## src/rtl/mem_bridge_pkg.sv

```systemverilog
// mem_bridge_pkg: shared FSM states, LFSR constants and stall counter width for mem_stall_bridge
package mem_bridge_pkg;
  typedef enum logic [1:0] {IDLE, STALL, ACCESS, DONE} state_t;
  localparam logic [7:0] LFSR_POLY = 8'hB8;
  localparam int CNT_W = 8;
  function automatic logic [7:0] lfsr_step(input logic [7:0] v);
    return {1'b0, v[7:1]} ^ (v[0] ? LFSR_POLY : 8'h00);
  endfunction
endpackage

```

## src/rtl/stall_lfsr.sv

```systemverilog
// stall_lfsr: 8-bit Galois LFSR (x^8+x^6+x^5+x^4+1) that advances when en is high
module stall_lfsr
  import mem_bridge_pkg::*;
(
  input  logic       clk,
  input  logic       reset_n,
  input  logic       en,
  input  logic [7:0] seed,
  output logic [7:0] value
);
  always_ff @(posedge clk or negedge reset_n)
    if (!reset_n) value <= seed;
    else if (en) value <= lfsr_step(value);
endmodule

```

## src/rtl/mem_stall_bridge.sv

```systemverilog
// mem_stall_bridge: registers CPU requests, inserts waitrequest stalls, issues one RAM access per request.
// Define STALL_LFSR_EN to draw the per-transaction stall from an LFSR instead of STALL_CYCLES.
module mem_stall_bridge
  import mem_bridge_pkg::*;
#(
  parameter logic [7:0] STALL_CYCLES = 8'd2,
  parameter logic [7:0] STALL_MASK   = 8'h07,
  parameter logic [7:0] LFSR_SEED    = 8'hA5
) (
  input  logic        clk,
  input  logic        reset_n,
  input  logic        cpu_active,
  input  logic [31:0] cpu_address,
  input  logic        cpu_read,
  input  logic        cpu_write,
  input  logic [3:0]  cpu_byteenable,
  input  logic [31:0] cpu_writedata,
  output logic        cpu_waitrequest,
  output logic [31:0] cpu_readdata,
  output logic        mem_active,
  output logic [31:0] mem_address,
  output logic        mem_read_en,
  output logic        mem_wr_en,
  output logic [3:0]  mem_byte_en,
  output logic        mem_waitrequest,
  output logic [31:0] mem_data_in,
  input  logic [31:0] mem_data_out,
  output logic        bus_err,
  output logic [31:0] txn_count
);
  state_t state, state_nx;
  logic [CNT_W-1:0] cnt, stall;
  logic wr_q;
  logic [31:0] rd_q;
  logic req, accept;
  assign req = cpu_read | cpu_write;
  assign accept = (state == IDLE) & req;
`ifdef STALL_LFSR_EN
  logic [7:0] lfsr;
  logic unused_cfg;
  assign unused_cfg = ^STALL_CYCLES;
  stall_lfsr u_lfsr (.clk(clk), .reset_n(reset_n), .en(accept), .seed(LFSR_SEED), .value(lfsr));
  // the stall is taken from the value the LFSR advances to on this accept
  assign stall = lfsr_step(lfsr) & STALL_MASK;
`else
  logic unused_cfg;
  assign unused_cfg = ^{STALL_MASK, LFSR_SEED};
  assign stall = STALL_CYCLES;
`endif
  always_comb begin
    state_nx = state;
    unique case (state)
      IDLE:    state_nx = req ? ((stall != '0) ? STALL : ACCESS) : IDLE;
      STALL:   state_nx = (cnt == CNT_W'(1)) ? ACCESS : STALL;
      ACCESS:  state_nx = DONE;
      DONE:    state_nx = IDLE;
      default: state_nx = IDLE;
    endcase
  end
  always_ff @(posedge clk or negedge reset_n)
    if (!reset_n) begin
      state       <= IDLE;
      cnt         <= '0;
      wr_q        <= 1'b0;
      rd_q        <= '0;
      mem_address <= '0;
      mem_byte_en <= '0;
      mem_data_in <= '0;
      mem_active  <= 1'b1;
      bus_err     <= 1'b0;
      txn_count   <= '0;
    end else begin
      state      <= state_nx;
      bus_err    <= bus_err | (cpu_read & cpu_write);
      // a falling cpu_active waits for the bus to drain before reaching the RAM
      mem_active <= cpu_active | (mem_active & ~((state == IDLE) & ~req));
      if (accept) begin
        mem_address <= cpu_address;
        mem_byte_en <= cpu_byteenable;
        mem_data_in <= cpu_writedata;
        wr_q        <= cpu_write;
        cnt         <= stall;
      end else if (state == STALL) cnt <= cnt - CNT_W'(1);
      if (state == DONE) begin
        txn_count <= txn_count + 32'd1;
        if (!wr_q) rd_q <= mem_data_out;
      end
    end
  assign cpu_waitrequest = req & (state != DONE);
  assign cpu_readdata    = ((state == DONE) & ~wr_q) ? mem_data_out : rd_q;
  assign mem_read_en     = (state == ACCESS) & ~wr_q;
  assign mem_wr_en       = (state == ACCESS) & wr_q;
  assign mem_waitrequest = state != ACCESS;
endmodule

```

## config.mk

```make
export PLATFORM = asap7
export DESIGN_NAME = mem_stall_bridge
export DESIGN_NICKNAME = d
export VERILOG_FILES = /design/src/rtl/mem_bridge_pkg.sv /design/src/rtl/stall_lfsr.sv /design/src/rtl/mem_stall_bridge.sv
export SDC_FILE = /design/constraint.sdc
export NUM_CORES = 1
export LEC_CHECK = 0
export BUFFER_PORTS_ARGS = -buffer_cell BUFx2_ASAP7_75t_R
export CORE_MARGIN = 2.5
export CORE_UTILIZATION = 56
export CORNER = TC
export CTS_CLUSTER_SIZE = 24
export DETAILED_ROUTE_END_ITERATION = 8
export PLACE_DENSITY = 0.87
export SYNTH_ARGS = -nofsm -noshare
export SYNTH_HDL_FRONTEND = slang
export SYNTH_SLANG_ARGS = --single-unit
```

## constraint.sdc

```tcl
# times in ps, capacitances in fF
create_clock -name clk -period 630 [get_ports clk]
set_input_delay 63 -clock clk [delete_from_list [all_inputs] [get_ports clk]]
set_output_delay 63 -clock clk [all_outputs]
set_load 5 [all_outputs]
```

==> flow_summary.yaml, run 1 <==
timing:
  worst_pin_slew_ps: 209
  finClkSkew_ps: 5.86
  tns_ps: 0
  hold_slack_ps: 3.81
  drv_slew: 0
  hold_violations: 0
  fin_crit_sh_pct: 76.9
  finalSetupViolCount: 0
  fin_ws_ps: 146
  post-route-min-period_ps: 484
  timing.fmax_mhz: 2060
  rsz0062_at_grt: "false"
  relSlewSlack_pct: 34.7
clocking:
  root_buffer: "BUFx4"
  cts_buffers: 17
  clk_latency_ps: 84
  cts.path.max_buffers: 2
  postCtsSetupBuffers: 0
  cts_max_level: 4
  cts_tree: "built"
  cts_num_sinks: 145
  path_clk_slew_ps: 14
  cts_resized: 0
placed_design:
  port_buffers: 242
  gp_congestion: 0.558
  hpwl_um: 1860
  place_area_um2: 118
  dp.cells: 1061
  dp_slack_ps: 249
synth:
  synth.avg_cell_area_um2: 0.154
  syn_inst: 603
  yosys.area.top_type: "DFFASRHQNx1"
  synth_common_cells: "DFFASRHQNx1, INVx1, AO21x1"
  ys_types: 27
  yosys-top-cells-area: "DFFASRHQNx1, AO21x1, AND2x2"
  synth.most_common_cell: "DFFASRHQNx1"
  netlist_area_um2: 92.6
  yosysTopAreaCellShare_pct: 59.4
  yosysSeqAreaShare_pct: 59.4
  yosys_warnings: 1
  synthArstFlopShare_pct: 100
  ys_ff_latch: 145
  synth_ff_type: "DFFASRHQNx1"
job:
  drv_cap: 0
floorplan:
  ioPinCount: 243
  core_um2: 159
  die_h_um: 17.9
  die_w_um: 17.9
  die-area_um2: 319
  num_rows: 46
  start_util_pct: 58.2
critical_path:
  crit_chain: "NOR2x1 > AND2x2 > BUFx3 > NOR2x1 > AO21x1 > BUFx2"
  end_kind: "output port"
  critPathKind: "reg -> out"
  crit_buf_inv: 2
  critPathArrivalTime_ps: 421
  cp_data_required_time_ps: 567
  critPathSlowestCell: "DFFASRHQNx1"
  critPathMaxFanout: 64
  critPathLaunchType: "flip-flop"
  cpMostUsedCell: "NOR2x1"
  crit_path_max_incr_delay_ps: 87
  cp_top_family: "buffers and inverters"
cells_and_area:
  nNetsFinal: 1124
  finalInstanceArea_um2: 125
  areaGrowthSynthToFinish_pct: 35.4
  final_core_util_pct: 78.8
  fill_cells: 736
  final_cells: 1123
  layout-drive-gt1-share_pct: 40.8
  antenna_cells: 0
run_status:
  status: "finished, final reports clean"
min_path:
  hp-class: "in -> reg"
power:
  max-vdd-ir-drop_v: 0.00310
  leakage_nw: 92.2
  finalPower_mw: 1.25
  powerDensity_nw_per_um2: 9950
global_routing:
  grt_overflow: 0
  grt_pass1_wl_um: 3590
  grt_max_degree: 65
  gr-usage-all-layers_pct: 8.94
  first_global_vias: 6432
drt:
  vias_per_cell: 6.25
  wl_um: 2420
  avgRoutedWirePerCell_um: 2.16
  drc: 0
  vias: 7014
  ant_nets: 0
  drt-initial-drc-count: 126
  drtPass1Iterations: 6
power by group:
part | internal [mW] | total (mW) | switching (mW)
clock network | 0.169 | 0.268 | 0.0993
registers | 0.372 | 0.416 | 0.0437
logic | 0.219 | 0.563 | 0.343
total | 0.760 | 1.25 | 0.486
final timing paths:
check / cells after the start / to / slack, ps / start
worst max-delay path: 6 / cpu_readdata[27] / 146 / state[0]
worst min-delay path: 2 / rd_q[6] / 4 / mem_data_out[6]
worst max register to register: 5 / mem_address[1] / 277 / state[0]
worst min register to register: 1 / txn_count[13] / 62 / txn_count[13]
max in group asynchronous: 3 / mem_address[22] / 465 / reset_n
min in group asynchronous: 2 / txn_count[30] / 11 / reset_n
sequential cells by signal, summed over array words and instances, names as in the netlist:
register / count
mem_address: 32
txn_count: 32
mem_active: 1
mem_data_in: 32
state: 2
wr_q: 1
bus_err: 1
cnt: 8
mem_byte_en: 4
rd_q: 32
layout make-up:
class                      instances  area [um2]  share of cell area, %
tie                              145        6.34                   5.06
clock buffer                      30        5.31                   4.23
clock inverter                     1      0.0729                 0.0582
timing repair buffer             278        20.4                   16.3
sequential                       145        55.0                   43.9
multi-input combinational        324        30.9                   24.6
inverter                         108        4.72                   3.77
tap                               92        2.68                   2.14
cells in the final DEF, fill, tap and decap left out, drive strengths merged:
cell	instances
OR5	2
AOI21	5
INV	109
AND5	1
AND2	73
OR4	12
OAI21	5
XOR2	1
OR2	9
OA22	1
NAND2	7
OR3	20
BUF	308
DFFASRHQN	145
AO21	104
AOI22	1
AND4	1
NOR2	44
AOI211	1
XNOR2	20
TIEHI	145
AND3	7
OA21	9
NOR3	1
what timing repair did:
item                                   4_1_cts  5_1_grt
endpoints found under the hold margin        1       32
setup endpoints to repair                    0        0
hold buffers                                 1       30
worst register-to-register path, stage by stage (launching register included):
cell and delay [ps]:
DFFASRHQNx1 86, AND2x2 40, OA21x2 75, BUFx3 73, AND2x2 41, AO21x1 17
metal layers:
| metal | track usage (%) | vias up | wire (um) |
|---|---|---|---|
| M4 | 8.45 | 129 | 496 |
| M5 | 4.48 | 0 | 180 |
| M6 | 0 | 0 | 0 |
| M3 | 14.9 | 645 | 1010 |
| M1 | - | 2563 | - |
| M2 | 17.1 | 3677 | 730 |
| M7 | 0 | - | 0 |
cell families (layout without fill, tap and decap cells):
logic type / after synthesis / count (layout) / share of synthesized area, %
xor+xnor: 21 / 21 / 3.65
compound gates: 126 / 126 / 12.6
simple gates: 177 / 177 / 17.1
flops: 145 / 145 / 59.4
other cells: 1 / 145 / 0.0472
buf+inv: 133 / 417 / 7.24
No activity file was read; power rests on OpenSTA's default activity.
==> run 2, diff against run 1 <==
--- a/config.mk
+++ b/config.mk
@@ -7,11 +7,11 @@
 export LEC_CHECK = 0
 export BUFFER_PORTS_ARGS = -buffer_cell BUFx2_ASAP7_75t_R
 export CORE_MARGIN = 2.5
-export CORE_UTILIZATION = 56
+export CORE_UTILIZATION = 47
 export CORNER = TC
 export CTS_CLUSTER_SIZE = 24
 export DETAILED_ROUTE_END_ITERATION = 8
-export PLACE_DENSITY = 0.87
+export PLACE_DENSITY = 0.78
 export SYNTH_ARGS = -nofsm -noshare
 export SYNTH_HDL_FRONTEND = slang
 export SYNTH_SLANG_ARGS = --single-unit
==> constraint.sdc (replaced) <==
# times in ps, capacitances in fF
create_clock -name clk -period 400 [get_ports clk]
set_input_delay 40 -clock clk [delete_from_list [all_inputs] [get_ports clk]]
set_output_delay 40 -clock clk [all_outputs]
set_load 5 [all_outputs]
==> flow_summary.yaml, run 2 (synthesis results as in run 1) <==
drt:
  avgRoutedWirePerCell_um: 2.01
  wl_um: 2510
  drc: 0
  drtPass1Iterations: 4
  vias: 7446
  ant_nets: 0
  vias_per_cell: 5.96
  drt-initial-drc-count: 170
power:
  leakage_nw: 102
  p_clk_share_pct: 20.3
  p_comb_share_pct: 46.9
  max-vdd-ir-drop_v: 0.00432
  p_sw_uw: 807
  powerDensity_nw_per_um2: 14700
  finalPower_mw: 1.98
  switching_share_pct: 40.9
  p_int_mw: 1.17
  seqPwrFrac_pct: 32.8
critical_path:
  cpMostUsedCell: "NOR2x1"
  cp_data_required_time_ps: 360
  end_kind: "output port"
  crit_path_max_incr_delay_ps: 63
  crit_chain: "BUFx3 > NOR2x1 > AND2x4 > BUFx10 > NOR2x1 > AO21x1 > BUFx2"
  critPathLaunchType: "flip-flop"
  critPathMaxFanout: 26
  critPathSlowestCell: "DFFASRHQNx1"
  critPathKind: "reg -> out"
  critPathArrivalTime_ps: 345
clocking:
  cts_tree: "built"
  cts_num_sinks: 145
  cts_max_level: 4
  path_clk_slew_ps: 18
  clk_latency_ps: 86
  cts.path.max_buffers: 2
  cts_buffers: 17
  root_buffer: "BUFx4"
floorplan:
  core_um2: 193
  ioPinCount: 243
  start_util_pct: 48.1
  die_w_um: 19.0
  die-area_um2: 362
  die_h_um: 19.0
  num_rows: 51
timing:
  rsz0062_at_grt: "false"
  hold_slack_ps: 4.74
  finClkSkew_ps: 7.52
  relSlewSlack_pct: 35.1
  finalSetupViolCount: 0
  fin_crit_sh_pct: 96.4
  tns_ps: 0
  worst_pin_slew_ps: 208
  hold_violations: 0
  drv_slew: 0
  post-route-min-period_ps: 385
  timing.fmax_mhz: 2590
cells_and_area:
  final_cell_mix: "BUFx2, DFFASRHQNx1, TIEHIx1, INVx1, AO21x1"
  finalInstanceArea_um2: 135
  antenna_cells: 0
  layout-drive-gt1-share_pct: 46.8
  final_core_util_pct: 69.9
  fill_cells: 884
  nNetsFinal: 1239
  mostFrequentLayoutCell: "BUFx2"
  areaGrowthSynthToFinish_pct: 45.4
min_path:
  hp-class: "in -> async"
global_routing:
  grt_pass1_wl_um: 3810
  gr-usage-all-layers_pct: 8.23
  grt_overflow: 0
  grt_max_degree: 86
  first_global_vias: 6992
placed_design:
  hpwl_um: 1830
  place_area_um2: 119
  gp_congestion: 0.552
  port_buffers: 242
run_status:
  status: "finished, final reports clean"
job:
  drv_cap: 0
run 2: cell count changes in the layout (fill, tap and decap cells not counted), sizes merged:
cell,change
CKINVDC,+2
INV,+9
BUF,+105
run 2: path summary, 6_finish.rpt:
check / slack [ps] / endpoint / startpoint / cells past startpoint
max: 15 / cpu_readdata[11] / state[0] / 7
min: 5 / mem_data_in[10] / reset_n / 2
max reg2reg: 80 / txn_count[30] / txn_count[0] / 5
min reg2reg: 62 / txn_count[13] / txn_count[13] / 1
max in group asynchronous: 256 / txn_count[14] / reset_n / 3
min in group clk: 6 / mem_address[1] / cpu_address[1] / 4
run 2: cell type report:
class / instances / area [um2] / share of cell area, %
sequential: 145 / 55.0 / 40.8
multi-input combinational: 324 / 30.9 / 23.0
timing repair buffer: 393 / 29.3 / 21.7
tie: 145 / 6.34 / 4.71
inverter: 108 / 4.72 / 3.51
clock buffer: 20 / 3.82 / 2.84
tap: 102 / 2.97 / 2.21
clock inverter: 12 / 1.63 / 1.21
run 2: critical path, delay by kind of cell, from the launching register on:
kind / cells / cell delay, ps
buffers and inverters: 3 / 97
AND/OR/NAND/NOR: 3 / 67
flip-flops: 1 / 63
AO/OA/AOI/OAI: 1 / 27
run 2: per-stage QoR:
stage / setup slack (ps) / std cells
3_3_place_gp: 66.3 / 1078
4_1_cts: 1.71 / 1248
5_1_grt: 0.581 / 1249
2_1_floorplan: 92.5 / 747
6_report: 14.5 / 1249
3_5_place_dp: 66.2 / 1078
run 2: what timing repair did:
item                       4_1_cts  5_1_grt
hold endpoints to repair       134        0
resized for setup                0        2
setup endpoints to repair        0       28
hold buffers                   138        0
setup buffers                    0        1
run 2: power groups by stage:
stage,Sequential (mW),Clock (mW),Combinational (mW)
2_1_floorplan,0.648,0,0.659
3_3_place_gp,0.653,0,0.892
3_5_place_dp,0.656,0,0.897
4_1_cts,0.649,0.404,0.923
5_1_grt,0.655,0.417,0.965
6_report,0.648,0.401,0.926
run 2: layer usage:
metal / part of all wire (%) / GRT usage [%] / routed length, um / vias up
M1: - / - / - / 2794
M2: 31 / 15.5 / 775 / 3854
M3: 43 / 14.7 / 1090 / 660
M4: 18 / 6.85 / 457 / 138
M5: 7.5 / 3.92 / 188 / 0
M6: 0 / 0 / 0 / 0
M7: 0 / 0 / 0 / -
